==> config.mk <==
export PLATFORM = ihp-sg13g2
export DESIGN_NAME = parking_gate_controller
export DESIGN_NICKNAME = d
export VERILOG_FILES = /design/src/rtl/parking_gate_controller.sv
export SDC_FILE = /design/constraint.sdc
export NUM_CORES = 1
export LEC_CHECK = 0
export BUFFER_PORTS_ARGS = -buffer_cell sg13g2_buf_4
export CAP_MARGIN = 20
export CORE_AREA = 30 30 134 137
export DETAILED_ROUTE_END_ITERATION = 10
export DIE_AREA = 0 0 164 167
export GPL_TIMING_DRIVEN = 0
export MAX_ROUTING_LAYER = Metal4
export PLACE_DENSITY = 0.74
export SLEW_MARGIN = 20
export SYNTH_ARGS = -nofsm -noshare
export SYNTH_HDL_FRONTEND = slang
export SYNTH_SLANG_ARGS = --single-unit
==> constraint.sdc <==
create_clock -name clk -period 1.89 [get_ports clk]
set_input_delay 0.4725 -clock clk [delete_from_list [all_inputs] [get_ports clk]]
set_output_delay 0.4725 -clock clk [all_outputs]
set_load 0.01 [all_outputs]
==> src/rtl/parking_gate_controller.sv <==
// Parking lot gate sequencer: runs the entry and exit barriers, reserves the
// lowest free bay for each arriving car, releases the reservation when the
// car parks (or after a timeout) and reports free-space count / full flag.
module parking_gate_controller #(
  parameter int NSLOT        = 6,
  parameter int GATE_TICKS   = 50000000,
  parameter int PARK_TIMEOUT = 500000000,
  parameter int TW           = 32
) (
  input  logic             clk,
  input  logic             rst_n,
  input  logic [NSLOT-1:0] occupied,
  input  logic             entry_req,
  input  logic             exit_req,
  output logic             gate_in_open,
  output logic             gate_out_open,
  output logic [2:0]       assigned_slot,
  output logic             assigned_valid,
  output logic [NSLOT-1:0] reserved,
  output logic [3:0]       free_count,
  output logic             full,
  output logic             entry_denied,
  output logic             park_timeout
);

  typedef enum logic [2:0] {
    IDLE       = 3'd0,
    ALLOC      = 3'd1,
    ENTRY_OPEN = 3'd2,
    WAIT_PARK  = 3'd3,
    EXIT_OPEN  = 3'd4
  } state_t;

  localparam logic [TW-1:0] GATE_LOAD = TW'(GATE_TICKS);
  localparam logic [TW-1:0] PARK_LOAD = TW'(PARK_TIMEOUT);
  localparam logic [TW-1:0] TIMER_ONE = TW'(1);

  state_t           state_r;
  logic [TW-1:0]    timer_r;
  logic             gate_in_r;
  logic             gate_out_r;
  logic [2:0]       slot_r;
  logic             valid_r;
  logic [NSLOT-1:0] reserved_r;
  logic [3:0]       count_r;
  logic             full_r;
  logic             denied_r;
  logic             timeout_r;

  logic [NSLOT-1:0] free_s;
  logic [NSLOT-1:0] pick_s;
  logic [2:0]       pick_idx_s;
  logic             occ_hit_s;

  // Number of set bits in a bay mask.
  function automatic logic [3:0] count_free(input logic [NSLOT-1:0] m);
    logic [3:0] c;
    c = 4'd0;
    for (int i = 0; i < NSLOT; i++) begin
      c = c + {3'd0, m[i]};
    end
    return c;
  endfunction

  // Index of the lowest set bit in a bay mask (0 when the mask is empty).
  function automatic logic [2:0] lowest_index(input logic [NSLOT-1:0] m);
    logic [2:0] idx;
    idx = 3'd0;
    for (int i = NSLOT - 1; i >= 0; i--) begin
      idx = m[i] ? 3'(i) : idx;
    end
    return idx;
  endfunction

  // Free bays, lowest-free selection and occupancy of the reserved bay.
  always_comb begin
    free_s     = ~occupied & ~reserved_r;
    pick_s     = free_s & (~free_s + NSLOT'(1'b1));
    pick_idx_s = lowest_index(free_s);
    occ_hit_s  = 1'b0;
    for (int i = 0; i < NSLOT; i++) begin
      occ_hit_s = (slot_r == 3'(i)) ? occupied[i] : occ_hit_s;
    end
  end

  // Gate sequencing FSM with countdown timer, reservation and status registers.
  always_ff @(posedge clk or negedge rst_n) begin
    if (!rst_n) begin
      state_r    <= IDLE;
      timer_r    <= '0;
      gate_in_r  <= 1'b0;
      gate_out_r <= 1'b0;
      slot_r     <= 3'd0;
      valid_r    <= 1'b0;
      reserved_r <= '0;
      count_r    <= 4'd0;
      full_r     <= 1'b0;
      denied_r   <= 1'b0;
      timeout_r  <= 1'b0;
    end else begin
      count_r   <= count_free(free_s);
      full_r    <= (free_s == {NSLOT{1'b0}});
      denied_r  <= 1'b0;
      timeout_r <= 1'b0;
      case (state_r)
        IDLE: begin
          // Exit wins over entry: it frees space.
          if (exit_req) begin
            state_r    <= EXIT_OPEN;
            timer_r    <= GATE_LOAD;
            gate_out_r <= 1'b1;
          end else if (entry_req && !full_r) begin
            state_r <= ALLOC;
          end else if (entry_req) begin
            denied_r <= 1'b1;
          end else begin
            state_r <= IDLE;
          end
        end
        ALLOC: begin
          // The bay may have filled since IDLE saw space; then give up.
          if (free_s != {NSLOT{1'b0}}) begin
            reserved_r <= pick_s;
            slot_r     <= pick_idx_s;
            valid_r    <= 1'b1;
            gate_in_r  <= 1'b1;
            timer_r    <= GATE_LOAD;
            state_r    <= ENTRY_OPEN;
          end else begin
            state_r <= IDLE;
          end
        end
        ENTRY_OPEN: begin
          if (timer_r == TIMER_ONE) begin
            gate_in_r <= 1'b0;
            timer_r   <= PARK_LOAD;
            state_r   <= WAIT_PARK;
          end else begin
            timer_r <= timer_r - TIMER_ONE;
          end
        end
        WAIT_PARK: begin
          // Only the reserved bay filling releases the reservation.
          if (occ_hit_s) begin
            reserved_r <= '0;
            valid_r    <= 1'b0;
            timer_r    <= '0;
            state_r    <= IDLE;
          end else if (timer_r == TIMER_ONE) begin
            reserved_r <= '0;
            valid_r    <= 1'b0;
            timeout_r  <= 1'b1;
            timer_r    <= '0;
            state_r    <= IDLE;
          end else begin
            timer_r <= timer_r - TIMER_ONE;
          end
        end
        EXIT_OPEN: begin
          if (timer_r == TIMER_ONE) begin
            gate_out_r <= 1'b0;
            timer_r    <= '0;
            state_r    <= IDLE;
          end else begin
            timer_r <= timer_r - TIMER_ONE;
          end
        end
        default: begin
          state_r    <= IDLE;
          timer_r    <= '0;
          gate_in_r  <= 1'b0;
          gate_out_r <= 1'b0;
          valid_r    <= 1'b0;
          reserved_r <= '0;
        end
      endcase
    end
  end

  assign gate_in_open   = gate_in_r;
  assign gate_out_open  = gate_out_r;
  assign assigned_slot  = slot_r;
  assign assigned_valid = valid_r;
  assign reserved       = reserved_r;
  assign free_count     = count_r;
  assign full           = full_r;
  assign entry_denied   = denied_r;
  assign park_timeout   = timeout_r;

endmodule
==> impl_metrics.prom, run 1 <==
# TYPE chip_impl_metric gauge
chip_impl_info{name="run_status",value="completed"} 1
chip_impl_metric{name="rrSetupSlack",unit="ps"} 200
chip_impl_metric{name="finalMaxSlewViolations",unit=""} 0
chip_impl_metric{name="final_hold_viol_count",unit=""} 0
chip_impl_metric{name="worst_slew_pin_tran",unit="ps"} 320.6
chip_impl_metric{name="synth_cell_types",unit=""} 37
chip_impl_metric{name="gr-total-overflow",unit=""} 0
chip_impl_metric{name="grt_usage",unit="%"} 8.280
chip_impl_metric{name="final.setup.worst_slack",unit="ps"} 132.5
chip_impl_metric{name="num_tap_cells",unit=""} 0
chip_impl_info{name="critical_path.endpoint_type",value="flop"} 1
chip_impl_metric{name="core-area",unit="mm^2"} 0.01097
chip_impl_metric{name="global_route_wire_length_before_repair",unit="mm"} 19.17
chip_impl_metric{name="first_global_vias",unit=""} 3015
chip_impl_metric{name="buffer_ports.inserted",unit=""} 27
chip_impl_metric{name="clk-insertion-delay-late",unit="ps"} 240
chip_impl_metric{name="arrival",unit="ps"} 1870
chip_impl_metric{name="clkTransAtPathRegs",unit="ps"} 60
chip_impl_metric{name="largest_net_degree_at_the_start_of_global_routing",unit=""} 9
chip_impl_metric{name="floorplan.die_area",unit="mm^2"} 0.02739
chip_impl_metric{name="final_nets",unit=""} 448
chip_impl_metric{name="crit_required",unit="ps"} 2000
chip_impl_metric{name="r2r.worst_path.cells",unit=""} 11
chip_impl_metric{name="clkPwrFrac",unit="%"} 12.1
chip_impl_metric{name="via_count",unit=""} 3033
chip_impl_metric{name="cts_max_level",unit=""} 3
chip_impl_metric{name="count_of_unresolved_drc_violations_after_routing",unit=""} 0
chip_impl_metric{name="mapped_nets",unit=""} 383
chip_impl_metric{name="final_layout_size_suffix_gt1_share",unit="%"} 16.17
chip_impl_metric{name="tritoncts_num_sinks",unit=""} 53
chip_impl_metric{name="mean_area_per_synthesized_cell",unit="um^2"} 15.40
chip_impl_metric{name="antenna_cells_inserted",unit=""} 0
chip_impl_info{name="setup.worst_path.start_class",value="input port"} 1
chip_impl_metric{name="multiInputGateArea",unit="mm^2"} 0.002800
chip_impl_info{name="r2r_end",value="timer_r[15]"} 1
chip_impl_metric{name="wl_per_cell",unit="um"} 27.02
chip_impl_metric{name="max-clock-path-buffers",unit=""} 2
chip_impl_metric{name="drt-initial-drc-count",unit=""} 208
chip_impl_metric{name="detail_placement_hpwl",unit="mm"} 9.184
chip_impl_metric{name="worst_slew_margin_rel",unit="%"} 87.21
chip_impl_info{name="hp-start",value="full"} 1
chip_impl_metric{name="worst-path-max-fanout",unit=""} 8
chip_impl_metric{name="power.leakage",unit="nW"} 311.3
chip_impl_metric{name="sw_frac_of_total",unit="%"} 26.06
chip_impl_metric{name="worst_hold_slack",unit="ps"} 302.1
chip_impl_metric{name="pins_over_their_fanout_limit",unit=""} 0
chip_impl_metric{name="numCtsBuffers",unit=""} 9
chip_impl_metric{name="p_per_area",unit="mW/mm^2"} 549.4
chip_impl_metric{name="antenna_violating_nets_left",unit=""} 0
chip_impl_metric{name="dr.pass1.iters",unit=""} 4
chip_impl_metric{name="ys_warn_count",unit=""} 1
chip_impl_metric{name="ctsHoldBuffers",unit=""} 0
chip_impl_info{name="holdPathEnd",value="entry_denied"} 1
chip_impl_metric{name="synth_sequential_area_ratio",unit="%"} 45.20
chip_impl_metric{name="timing.setup.tns",unit="ps"} 0
chip_impl_metric{name="dpl_worst_slack",unit="ps"} -171.8
chip_impl_metric{name="vdd.ir_drop.worst",unit="mV"} 5.086
chip_impl_metric{name="worstHoldPathCells",unit=""} 1
chip_impl_metric{name="share_of_the_cycle_needed_by_the_critical_path_after_routing",unit="%"} 92.99
chip_impl_metric{name="post-route-cell-area",unit="mm^2"} 0.006481
chip_impl_metric{name="cts_resized",unit=""} 0
chip_impl_metric{name="netlist_instances",unit=""} 373
chip_impl_metric{name="maxClockFrequency",unit="MHz"} 569.0
chip_impl_metric{name="internal-power",unit="mW"} 2.633
chip_impl_metric{name="fill_cells",unit=""} 613
chip_impl_info{name="dominantRegCellSynth",value="sg13g2_dfrbpq_1"} 1
chip_impl_metric{name="seq_area",unit="mm^2"} 0.002596
chip_impl_metric{name="viasPerCell",unit=""} 6.909
chip_impl_metric{name="die_h",unit="um"} 167
chip_impl_metric{name="rows",unit=""} 28
chip_impl_metric{name="setup_viol",unit=""} 0
chip_impl_metric{name="final.min_clock_period",unit="ps"} 1757
chip_impl_metric{name="cts.repair_timing.setup_buffer_count",unit=""} 0
chip_impl_metric{name="place_congestion",unit=""} 0.6113
chip_impl_info{name="rsz0062_at_grt",value="no"} 1
chip_impl_info{name="clock_tree_from_tritoncts",value="built"} 1
chip_impl_metric{name="combPwrFrac",unit="%"} 24.3
chip_impl_info{name="r2r-start",value="reserved[0]"} 1
chip_impl_metric{name="area_growth_syn_to_layout",unit="%"} 12.82
chip_impl_metric{name="cell_area_reported_after_detailed_placement",unit="mm^2"} 0.006303
chip_impl_metric{name="floorplan.initialDensity",unit="%"} 52.35
chip_impl_metric{name="maxCapViolations",unit=""} 0
chip_impl_metric{name="io_pins",unit=""} 29
chip_impl_info{name="cts.root.buffer_cell",value="sg13g2_buf_4"} 1
chip_impl_metric{name="antenna_violations_before_repair",unit=""} 0
chip_impl_metric{name="switching_power",unit="uW"} 927.9
chip_impl_metric{name="power.total",unit="mW"} 3.561
chip_impl_metric{name="die_width",unit="um"} 164
chip_impl_metric{name="clock_skew_after_layout",unit="ps"} 9.457
chip_impl_metric{name="routed_wirelength",unit="mm"} 11.86
chip_impl_info{name="criticalPathCategory",value="in -> reg"} 1
chip_impl_metric{name="ys_seq_elements",unit=""} 53
chip_impl_metric{name="p_seq_share",unit="%"} 63.6
chip_impl_info{name="hold_crit_class",value="reg -> reg"} 1
chip_impl_metric{name="synth_area",unit="mm^2"} 0.005744
==> power by group through the flow <==
stage	registers (mW)	clock network, mW	logic, mW
floorplan	2.25	0	0.539
global placement	2.27	0	0.822
detailed placement	2.28	0	0.857
CTS	2.26	0.442	0.862
global route	2.29	0.481	0.953
finish	2.27	0.431	0.865
==> through the flow <==
step	instances	util, %
after floorplan	373	-
after global placement	400	55.92
after detailed placement	423	57.44
after CTS	435	58.78
after global routing	439	59.06
final	439	59.06
==> layout by cell type (no fill, tap or decap), drive strengths merged <==
master,instances
a22oi,3
dfrbpq,53
nor3,18
a21oi,43
mux2,4
nand2,32
nand2b,7
nor4,16
or4,1
inv,19
xor2,1
a221oi,2
nand3,18
xnor2,6
and2,4
nor2b,5
buf,82
or3,1
or2,8
and3,5
o21ai,48
tielo,1
nor2,38
nand4,6
a21o,18
==> synth_stat cells, drive strengths merged, types with 7 or more instances <==
cell / instances / area [um^2]
nand3: 18 / 163.3
nor4: 16 / 239.5
a21o: 18 / 228.6
buf: 19 / 252.2
dfrbpq: 53 / 2596
nor3: 18 / 177.8
nand2: 32 / 243.1
nor2: 38 / 286.7
or2: 8 / 72.58
nand2b: 7 / 74.39
a21oi: 43 / 401.0
o21ai: 48 / 435.5
inv: 16 / 88.91
==> final cells by class <==
type / count / area share (%)
clock inverter: 3 / 0.2520
inverter: 16 / 1.372
timing repair buffer: 54 / 9.099
tie: 1 / 0.1120
multi-input combinational: 284 / 43.20
sequential: 53 / 40.06
buffer: 19 / 3.891
clock buffer: 9 / 2.016
==> worst max-delay path: stages <==
cell	delay, ps
sg13g2_buf_4	70
sg13g2_or2_1	70
sg13g2_buf_2	80
sg13g2_buf_1	170
sg13g2_nand4_1	150
sg13g2_buf_2	110
sg13g2_o21ai_1	140
sg13g2_buf_8	130
sg13g2_buf_4	100
sg13g2_buf_1	200
sg13g2_a21oi_1	120
sg13g2_o21ai_1	60
==> registers in the layout (all words and copies together) (netlist names) <==
name            flops
timer_r            32
reserved            6
assigned_slot       3
free_count          3
state_r             3
assigned_valid      1
entry_denied        1
full                1
gate_in_open        1
gate_out_open       1
park_timeout        1
==> worst max path at each step <==
| stage | from | end | slack (ps) | cells past startpoint |
|---|---|---|---|---|
| final | occupied[0] | timer_r[15] | 130 | 12 |
| after global routing | occupied[0] | timer_r[15] | 60 | 12 |
| after CTS | occupied[0] | timer_r[15] | 80 | 11 |
| after detailed placement | occupied[0] | timer_r[15] | -170 | 11 |
| after global placement | occupied[1] | timer_r[25] | 160 | 9 |
| after floorplan | occupied[1] | timer_r[1] | 430 | 8 |
==> layer usage <==
metal   part of all wire (%)  track usage (%)  routed length [um]  vias to the layer above
Metal3                    47            9.804                5516                       94
Metal2                    49            14.61                5870                     1453
Metal1                     -                -                   -                     1486
Metal5                     0                -                   0                        -
Metal4                   4.0          0.04842                 473                        0
==> cell families (layout without fill, tap and decap cells) <==
group | count (synthesis) | count (layout) | share of synthesized area [%]
and+or+nand+nor | 159 | 159 | 26.09
AOI/OAI and AO/OA | 114 | 114 | 19.61
DFF | 53 | 53 | 45.20
buffers and inverters | 35 | 101 | 5.938
xor gates and xnor gates | 7 | 7 | 1.769
muxes | 4 | 4 | 1.263
other | 1 | 1 | 0.1263
No activity file was read; power rests on OpenSTA's default activity.
==> run 2, diff against run 1 <==
--- a/config.mk
+++ b/config.mk
@@ -13,6 +13,7 @@
 export GPL_TIMING_DRIVEN = 0
 export MAX_ROUTING_LAYER = Metal4
 export PLACE_DENSITY = 0.74
+export RECOVER_POWER = 100
 export SLEW_MARGIN = 20
 export SYNTH_ARGS = -nofsm -noshare
 export SYNTH_HDL_FRONTEND = slang
==> impl_metrics.prom, run 2 (synthesized netlist as in run 1, its figures left out) <==
# TYPE chip_impl_metric gauge
chip_impl_metric{name="viasPerCell",unit=""} 6.911
chip_impl_metric{name="grt_usage",unit="%"} 8.280
chip_impl_metric{name="critical_path.n_buffers_inverters",unit=""} 7
chip_impl_info{name="hold_crit_class",value="reg -> reg"} 1
chip_impl_metric{name="drt-initial-drc-count",unit=""} 188
chip_impl_info{name="clock_tree_from_tritoncts",value="built"} 1
chip_impl_info{name="slowest_stage",value="sg13g2_buf_1"} 1
chip_impl_metric{name="share_of_the_cycle_needed_by_the_critical_path_after_routing",unit="%"} 93.30
chip_impl_metric{name="crit_required",unit="ps"} 2000
chip_impl_info{name="critical_path.cell_chain",value="buf_1 > or2_1 > buf_2 > buf_1 > nand4_1 > buf_2 > o21ai_1 > buf_8 > buf_4 > buf_1 > a21oi_1 > o21ai_1"} 1
chip_impl_metric{name="final.min_clock_period",unit="ps"} 1763
chip_impl_metric{name="worst_slew_pin_tran",unit="ps"} 397.0
chip_impl_info{name="criticalPathCategory",value="in -> reg"} 1
chip_impl_metric{name="antenna_violations_before_repair",unit=""} 0
chip_impl_metric{name="finalMaxSlewViolations",unit=""} 0
chip_impl_metric{name="gr-total-overflow",unit=""} 0
chip_impl_info{name="critPathMostFrequentCell",value="sg13g2_buf_1"} 1
chip_impl_metric{name="global_route_wire_length_before_repair",unit="mm"} 19.17
chip_impl_metric{name="setup_viol",unit=""} 0
chip_impl_metric{name="vdd.ir_drop.worst",unit="mV"} 5.087
chip_impl_metric{name="internal-power",unit="mW"} 2.567
chip_impl_metric{name="fill_cells",unit=""} 635
chip_impl_info{name="layout.cells.most_common",value="sg13g2_buf_1"} 1
chip_impl_metric{name="rrSetupSlack",unit="ps"} 150
chip_impl_info{name="cp-endpoint",value="timer_r[15]"} 1
chip_impl_metric{name="dpl_worst_slack",unit="ps"} -171.8
chip_impl_metric{name="floorplan.die_area",unit="mm^2"} 0.02739
chip_impl_metric{name="detail_placement_hpwl",unit="mm"} 9.184
chip_impl_metric{name="num_tap_cells",unit=""} 0
chip_impl_metric{name="worst-path-max-fanout",unit=""} 8
chip_impl_metric{name="place_congestion",unit=""} 0.6113
chip_impl_metric{name="final.setup.worst_slack",unit="ps"} 126.6
chip_impl_metric{name="largest_net_degree_at_the_start_of_global_routing",unit=""} 9
chip_impl_metric{name="buffer_ports.inserted",unit=""} 27
chip_impl_metric{name="die_h",unit="um"} 167
chip_impl_metric{name="clkTransAtPathRegs",unit="ps"} 60
chip_impl_metric{name="io_pins",unit=""} 29
chip_impl_metric{name="worst_hold_slack",unit="ps"} 298.6
chip_impl_metric{name="dp_cells",unit=""} 423
chip_impl_info{name="cts.root.buffer_cell",value="sg13g2_buf_4"} 1
chip_impl_info{name="top_register",value="timer_r"} 1
chip_impl_metric{name="max-clock-path-buffers",unit=""} 2
chip_impl_metric{name="first_global_vias",unit=""} 3015
chip_impl_metric{name="post-route-cell-area",unit="mm^2"} 0.006303
chip_impl_info{name="r2r_end",value="timer_r[27]"} 1
chip_impl_metric{name="critical_path.max_stage_delay",unit="ps"} 200
chip_impl_metric{name="combPwrFrac",unit="%"} 22.9
chip_impl_metric{name="tritoncts_num_sinks",unit=""} 53
chip_impl_metric{name="core-area",unit="mm^2"} 0.01097
chip_impl_metric{name="numCtsBuffers",unit=""} 9
chip_impl_metric{name="cell_area_reported_after_detailed_placement",unit="mm^2"} 0.006303
chip_impl_metric{name="p_seq_share",unit="%"} 64.7
chip_impl_metric{name="ctsHoldBuffers",unit=""} 0
chip_impl_metric{name="cts.repair_timing.setup_buffer_count",unit=""} 0
chip_impl_metric{name="arrival",unit="ps"} 1870
chip_impl_metric{name="die_width",unit="um"} 164
chip_impl_info{name="critical_path.endpoint_type",value="flop"} 1
chip_impl_info{name="setup.worst_path.start_class",value="input port"} 1
chip_impl_info{name="timing.critical_path.max_delay_family",value="buffers and inverters"} 1
chip_impl_metric{name="switching_power",unit="uW"} 920.4
chip_impl_metric{name="pins_over_their_fanout_limit",unit=""} 0
chip_impl_info{name="r2r-start",value="timer_r[27]"} 1
chip_impl_metric{name="area_growth_syn_to_layout",unit="%"} 9.728
chip_impl_metric{name="p_per_area",unit="mW/mm^2"} 553.4
chip_impl_metric{name="r2r.worst_path.cells",unit=""} 7
chip_impl_info{name="rsz0062_at_grt",value="no"} 1
chip_impl_info{name="run_status",value="completed"} 1
chip_impl_metric{name="clkPwrFrac",unit="%"} 12.4
chip_impl_metric{name="maxClockFrequency",unit="MHz"} 567.1
chip_impl_metric{name="rows",unit=""} 28
chip_impl_metric{name="final_hold_viol_count",unit=""} 0
chip_impl_metric{name="maxCapViolations",unit=""} 0
chip_impl_metric{name="routed_wirelength",unit="mm"} 11.86
chip_impl_metric{name="timing.setup.tns",unit="ps"} 0
chip_impl_info{name="critical_path.startpoint",value="occupied[0]"} 1
chip_impl_metric{name="dr.pass1.iters",unit=""} 4
chip_impl_metric{name="fin_cells",unit=""} 439
chip_impl_metric{name="cts_max_level",unit=""} 3
chip_impl_metric{name="cts_resized",unit=""} 0
chip_impl_metric{name="count_of_unresolved_drc_violations_after_routing",unit=""} 0
chip_impl_metric{name="via_count",unit=""} 3034
chip_impl_metric{name="final_nets",unit=""} 448
chip_impl_metric{name="clock_skew_after_layout",unit="ps"} 8.983
chip_impl_metric{name="wl_per_cell",unit="um"} 27.02
chip_impl_metric{name="clk-insertion-delay-late",unit="ps"} 240
chip_impl_metric{name="antenna_violating_nets_left",unit=""} 0
chip_impl_metric{name="final_layout_size_suffix_gt1_share",unit="%"} 9.567
chip_impl_metric{name="floorplan.initialDensity",unit="%"} 52.35
chip_impl_metric{name="worst_slew_margin_rel",unit="%"} 84.17
chip_impl_metric{name="worstSetupPathDepth",unit=""} 12
chip_impl_metric{name="sw_frac_of_total",unit="%"} 26.39
chip_impl_metric{name="largest_reg_flops",unit=""} 32
chip_impl_info{name="commonest_cells_after_routing_fill_and_taps_aside",value="54 x sg13g2_buf_1, 53 x sg13g2_dfrbpq_1, 48 x sg13g2_o21ai_1, 42 x sg13g2_a21oi_1, 35 x sg13g2_nor2_1"} 1
chip_impl_metric{name="power.leakage",unit="nW"} 314.2
chip_impl_metric{name="antenna_cells_inserted",unit=""} 0
run 2: routing by layer:
| metal | vias up | track usage (%) | part of all wire (%) | routed length, um |
|---|---|---|---|---|
| Metal4 | 0 | 0.04842 | 6.1 | 727 |
| Metal2 | 1431 | 14.61 | 48 | 5712 |
| Metal3 | 119 | 9.804 | 46 | 5422 |
| Metal5 | - | - | 0 | 0 |
| Metal1 | 1484 | - | - | - |
run 2: layout make-up:
type,count,area [um^2],area share [%]
plain buffers,19,225.0,3.569
repair buffers,54,459.0,7.283
inverters,16,88.91,1.410
clock inverters,3,16.33,0.2591
multi-input cells,284,2780,44.10
flip-flops and latches,53,2596,41.19
clock buffers,9,130.6,2.073
tie cells,1,7.258,0.1151
run 2: worst register-to-register path: stages (launching register included):
cell,delay (ps)
sg13g2_dfrbpq_1,200
sg13g2_nor4_1,370
sg13g2_nand3_1,220
sg13g2_or4_1,250
sg13g2_buf_1,150
sg13g2_nand2b_2,220
sg13g2_a21oi_1,120
sg13g2_a21o_1,100
run 2: how the worst min path moves through the flow:
stage                      from  slack [ps]  cells after the start           end
floorplan           timer_r[31]         270                      1   timer_r[31]
global placement    timer_r[31]         290                      1   timer_r[31]
detailed placement  timer_r[31]         290                      1   timer_r[31]
CTS                        full         300                      1  entry_denied
global route               full         320                      1  entry_denied
finish                     full         300                      1  entry_denied
run 2: stage by stage:
stage	utilization [%]	total power, mW
after floorplan	-	2.786
after global placement	55.92	3.096
after detailed placement	57.44	3.139
after CTS	58.78	3.564
after global routing	57.44	3.656
final	57.44	3.488
run 2: power groups by stage:
stage / Combinational [mW] / Sequential [mW] / Clock (mW)
2_1_floorplan: 0.539 / 2.25 / 0
3_3_place_gp: 0.822 / 2.27 / 0
3_5_place_dp: 0.857 / 2.28 / 0
4_1_cts: 0.862 / 2.26 / 0.442
5_1_grt: 0.889 / 2.29 / 0.481
6_report: 0.800 / 2.26 / 0.433
==> run 3, diff against run 2 <==
--- a/config.mk
+++ b/config.mk
@@ -5,14 +5,13 @@
 export SDC_FILE = /design/constraint.sdc
 export NUM_CORES = 1
 export LEC_CHECK = 0
+export ABC_AREA = 1
 export BUFFER_PORTS_ARGS = -buffer_cell sg13g2_buf_4
 export CAP_MARGIN = 20
-export CORE_AREA = 30 30 134 137
+export CORE_AREA = 30 30 132 135
 export DETAILED_ROUTE_END_ITERATION = 10
-export DIE_AREA = 0 0 164 167
-export GPL_TIMING_DRIVEN = 0
-export MAX_ROUTING_LAYER = Metal4
-export PLACE_DENSITY = 0.74
+export DIE_AREA = 0 0 162 165
+export PLACE_DENSITY = 0.75
 export RECOVER_POWER = 100
 export SLEW_MARGIN = 20
 export SYNTH_ARGS = -nofsm -noshare
==> impl_metrics.prom, run 3 <==
# TYPE chip_impl_metric gauge
chip_impl_metric{name="max-clock-path-buffers",unit=""} 2
chip_impl_info{name="clock_tree_from_tritoncts",value="built"} 1
chip_impl_metric{name="cts.repair_timing.setup_buffer_count",unit=""} 0
chip_impl_metric{name="grt_usage",unit="%"} 5.331
chip_impl_info{name="synthDominantAreaCellType",value="sg13g2_dfrbpq_1"} 1
chip_impl_metric{name="area_growth_syn_to_layout",unit="%"} 8.333
chip_impl_info{name="criticalPathCategory",value="in -> reg"} 1
chip_impl_info{name="critical_path.endpoint_type",value="flop"} 1
chip_impl_info{name="synth.cells.most_frequent",value="89 x sg13g2_nand2_1, 53 x sg13g2_dfrbpq_1, 34 x sg13g2_inv_1, 34 x sg13g2_o21ai_1, 32 x sg13g2_nand3_1"} 1
chip_impl_metric{name="wl_per_cell",unit="um"} 23.01
chip_impl_metric{name="synth_sequential_area_ratio",unit="%"} 47.13
chip_impl_metric{name="synth_top_cell_area_share",unit="%"} 47.13
chip_impl_info{name="commonest_cells_after_routing_fill_and_taps_aside",value="94 x sg13g2_nand2_1, 53 x sg13g2_dfrbpq_1, 39 x sg13g2_inv_1, 36 x sg13g2_buf_1, 34 x sg13g2_o21ai_1"} 1
chip_impl_metric{name="largest_net_degree_at_the_start_of_global_routing",unit=""} 9
chip_impl_metric{name="global_route_wire_length_before_repair",unit="mm"} 16.14
chip_impl_info{name="holdPathEnd",value="gate_out_open"} 1
chip_impl_metric{name="final.min_clock_period",unit="ps"} 1640
chip_impl_metric{name="clkTransAtPathRegs",unit="ps"} 50
chip_impl_info{name="yosys-top-cells-area",value="sg13g2_dfrbpq_1 47%, sg13g2_nand2_1 12%, sg13g2_o21ai_1 5.6%, sg13g2_nand3_1 5.3%, sg13g2_a21oi_1 4.9%"} 1
chip_impl_metric{name="clock_skew_after_layout",unit="ps"} 3.071
chip_impl_metric{name="num_tap_cells",unit=""} 0
chip_impl_info{name="hp-start",value="gate_out_open"} 1
chip_impl_info{name="cell_with_the_most_instances_after_synthesis",value="sg13g2_nand2_1"} 1
chip_impl_metric{name="place_congestion",unit=""} 0.5017
chip_impl_metric{name="metal3_wirelength",unit="mm"} 4.256
chip_impl_metric{name="maxClockFrequency",unit="MHz"} 609.6
chip_impl_metric{name="maxCapViolations",unit=""} 0
chip_impl_metric{name="via_count",unit=""} 2706
chip_impl_metric{name="largest_reg_flops",unit=""} 32
chip_impl_metric{name="gr-total-overflow",unit=""} 0
chip_impl_metric{name="io_pins",unit=""} 29
chip_impl_metric{name="routed_wirelength",unit="mm"} 10.26
chip_impl_metric{name="detail_placement_hpwl",unit="mm"} 8.169
chip_impl_metric{name="buffer_ports.inserted",unit=""} 27
chip_impl_info{name="r2r_end",value="timer_r[22]"} 1
chip_impl_metric{name="seq_area",unit="mm^2"} 0.002596
chip_impl_metric{name="mapped_nets",unit=""} 404
chip_impl_metric{name="rows",unit=""} 27
chip_impl_metric{name="count_of_unresolved_drc_violations_after_routing",unit=""} 0
chip_impl_metric{name="worst-path-max-fanout",unit=""} 7
chip_impl_metric{name="final_layout_size_suffix_gt1_share",unit="%"} 10.09
chip_impl_metric{name="die_width",unit="um"} 162
chip_impl_info{name="setup.worst_path.start_class",value="input port"} 1
chip_impl_metric{name="ctsHoldBuffers",unit=""} 0
chip_impl_metric{name="wl_metal2",unit="mm"} 5.549
chip_impl_metric{name="final_hold_viol_count",unit=""} 0
chip_impl_info{name="r2r-start",value="timer_r[9]"} 1
chip_impl_metric{name="mean_area_per_synthesized_cell",unit="um^2"} 13.98
chip_impl_metric{name="power.leakage",unit="nW"} 295.6
chip_impl_metric{name="setup_viol",unit=""} 0
chip_impl_metric{name="dr.pass1.iters",unit=""} 4
chip_impl_metric{name="antenna_violating_nets_left",unit=""} 0
chip_impl_metric{name="power.total",unit="mW"} 3.874
chip_impl_info{name="top_register",value="timer_r"} 1
chip_impl_metric{name="core-area",unit="mm^2"} 0.01039
chip_impl_metric{name="cts_resized",unit=""} 0
chip_impl_metric{name="clk-insertion-delay-late",unit="ps"} 240
chip_impl_metric{name="finalMaxSlewViolations",unit=""} 0
chip_impl_metric{name="worstHoldPathCells",unit=""} 2
chip_impl_metric{name="multiInputGateArea",unit="mm^2"} 0.002560
chip_impl_metric{name="drt-initial-drc-count",unit=""} 154
chip_impl_info{name="hold_crit_class",value="reg -> reg"} 1
chip_impl_metric{name="ys_warn_count",unit=""} 1
chip_impl_metric{name="floorplan.die_area",unit="mm^2"} 0.02673
chip_impl_metric{name="floorplan.initialDensity",unit="%"} 53.04
chip_impl_metric{name="synth_area",unit="mm^2"} 0.005509
chip_impl_info{name="run_status",value="completed"} 1
chip_impl_metric{name="numCtsBuffers",unit=""} 9
chip_impl_metric{name="tritoncts_num_sinks",unit=""} 53
chip_impl_metric{name="cts_max_level",unit=""} 3
chip_impl_metric{name="ys_seq_elements",unit=""} 53
chip_impl_metric{name="netlist_instances",unit=""} 394
chip_impl_metric{name="rrSetupSlack",unit="ps"} 320
chip_impl_metric{name="share_of_the_cycle_needed_by_the_critical_path_after_routing",unit="%"} 86.79
chip_impl_metric{name="arrival",unit="ps"} 1750
chip_impl_metric{name="viasPerCell",unit=""} 6.067
chip_impl_metric{name="final_nets",unit=""} 455
chip_impl_metric{name="r2r.worst_path.cells",unit=""} 10
chip_impl_metric{name="dr_wl_metal4",unit="um"} 459
chip_impl_metric{name="first_global_vias",unit=""} 2649
chip_impl_metric{name="pins_over_their_fanout_limit",unit=""} 0
chip_impl_metric{name="antenna_violations_before_repair",unit=""} 0
chip_impl_info{name="dominantRegCellSynth",value="sg13g2_dfrbpq_1"} 1
chip_impl_info{name="rsz0062_at_grt",value="no"} 1
chip_impl_metric{name="fill_cells",unit=""} 608
chip_impl_metric{name="p_per_area",unit="mW/mm^2"} 649.2
chip_impl_metric{name="worst_slew_margin_rel",unit="%"} 88.43
chip_impl_metric{name="worst_slew_pin_tran",unit="ps"} 290.0
chip_impl_metric{name="timing.setup.tns",unit="ps"} 0
chip_impl_metric{name="antenna_cells_inserted",unit=""} 0
chip_impl_info{name="cts.root.buffer_cell",value="sg13g2_buf_4"} 1
chip_impl_metric{name="synth_cell_types",unit=""} 31
chip_impl_metric{name="vdd.ir_drop.worst",unit="mV"} 5.452
chip_impl_metric{name="crit_required",unit="ps"} 2000
chip_impl_info{name="layout.cells.most_common",value="sg13g2_nand2_1"} 1
chip_impl_metric{name="die_h",unit="um"} 165
## run 3: per-stage QoR
step	cells	setup slack [ps]	cell area, um^2	utilization (%)	hold slack [ps]
finish	446	249.7	5968	57.46	284.7
floorplan	394	552.4	5509	-	271.4
CTS	446	382.6	6129	59.01	296.2
detailed placement	434	289.7	5982	57.60	281.0
global placement	434	329.7	5982	57.60	273.6
global route	446	147.7	5968	57.46	302.8
## run 3: report_power, final
group | total, mW | internal (mW) | switching, mW
Clock | 0.414 | 0.180 | 0.234
Combinational | 1.28 | 0.451 | 0.831
Sequential | 2.18 | 2.00 | 0.175
## run 3: critical path, stage by stage
cell and delay, ps:
sg13g2_dlygate4sd2_1 190, sg13g2_nor2_1 80, sg13g2_nor2_1 130, sg13g2_nand2_1 120, sg13g2_nor3_1 210, sg13g2_nor2_2 120, sg13g2_inv_4 60, sg13g2_buf_1 110
sg13g2_nor2_1 60, sg13g2_nand2_1 50, sg13g2_nor2b_1 40, sg13g2_nor3_1 80
## run 3: final cells by class
class	instances	share of cell area, %
Sequential cell	53	43.51
Multi-Input combinational cell	292	42.90
Timing Repair Buffer	46	6.811
Inverter	42	4.196
Clock buffer	9	2.189
Clock inverter	3	0.2736
Tie cell	1	0.1216
## run 3: logic make-up after synthesis
logic type,synth area share [%]
xor+xnor,2.372
flops,47.13
compound gates,11.03
buf+inv,5.632
simple gates,33.70
other cells,0.1318
## run 3: worst max-delay path by stage
stage,endpoint,from
after global routing,timer_r[6],occupied[0]
after detailed placement,timer_r[6],occupied[0]
after floorplan,free_count[1],occupied[0]
final,timer_r[6],occupied[0]
after CTS,timer_r[22],timer_r[16]
after global placement,timer_r[7],occupied[4]
## run 3: metal layers
layer	share of wire, %	global-route usage (%)
Metal2	54	14.01
Metal3	41	7.868
Metal4	4.5	0.2070
Metal5	0	0
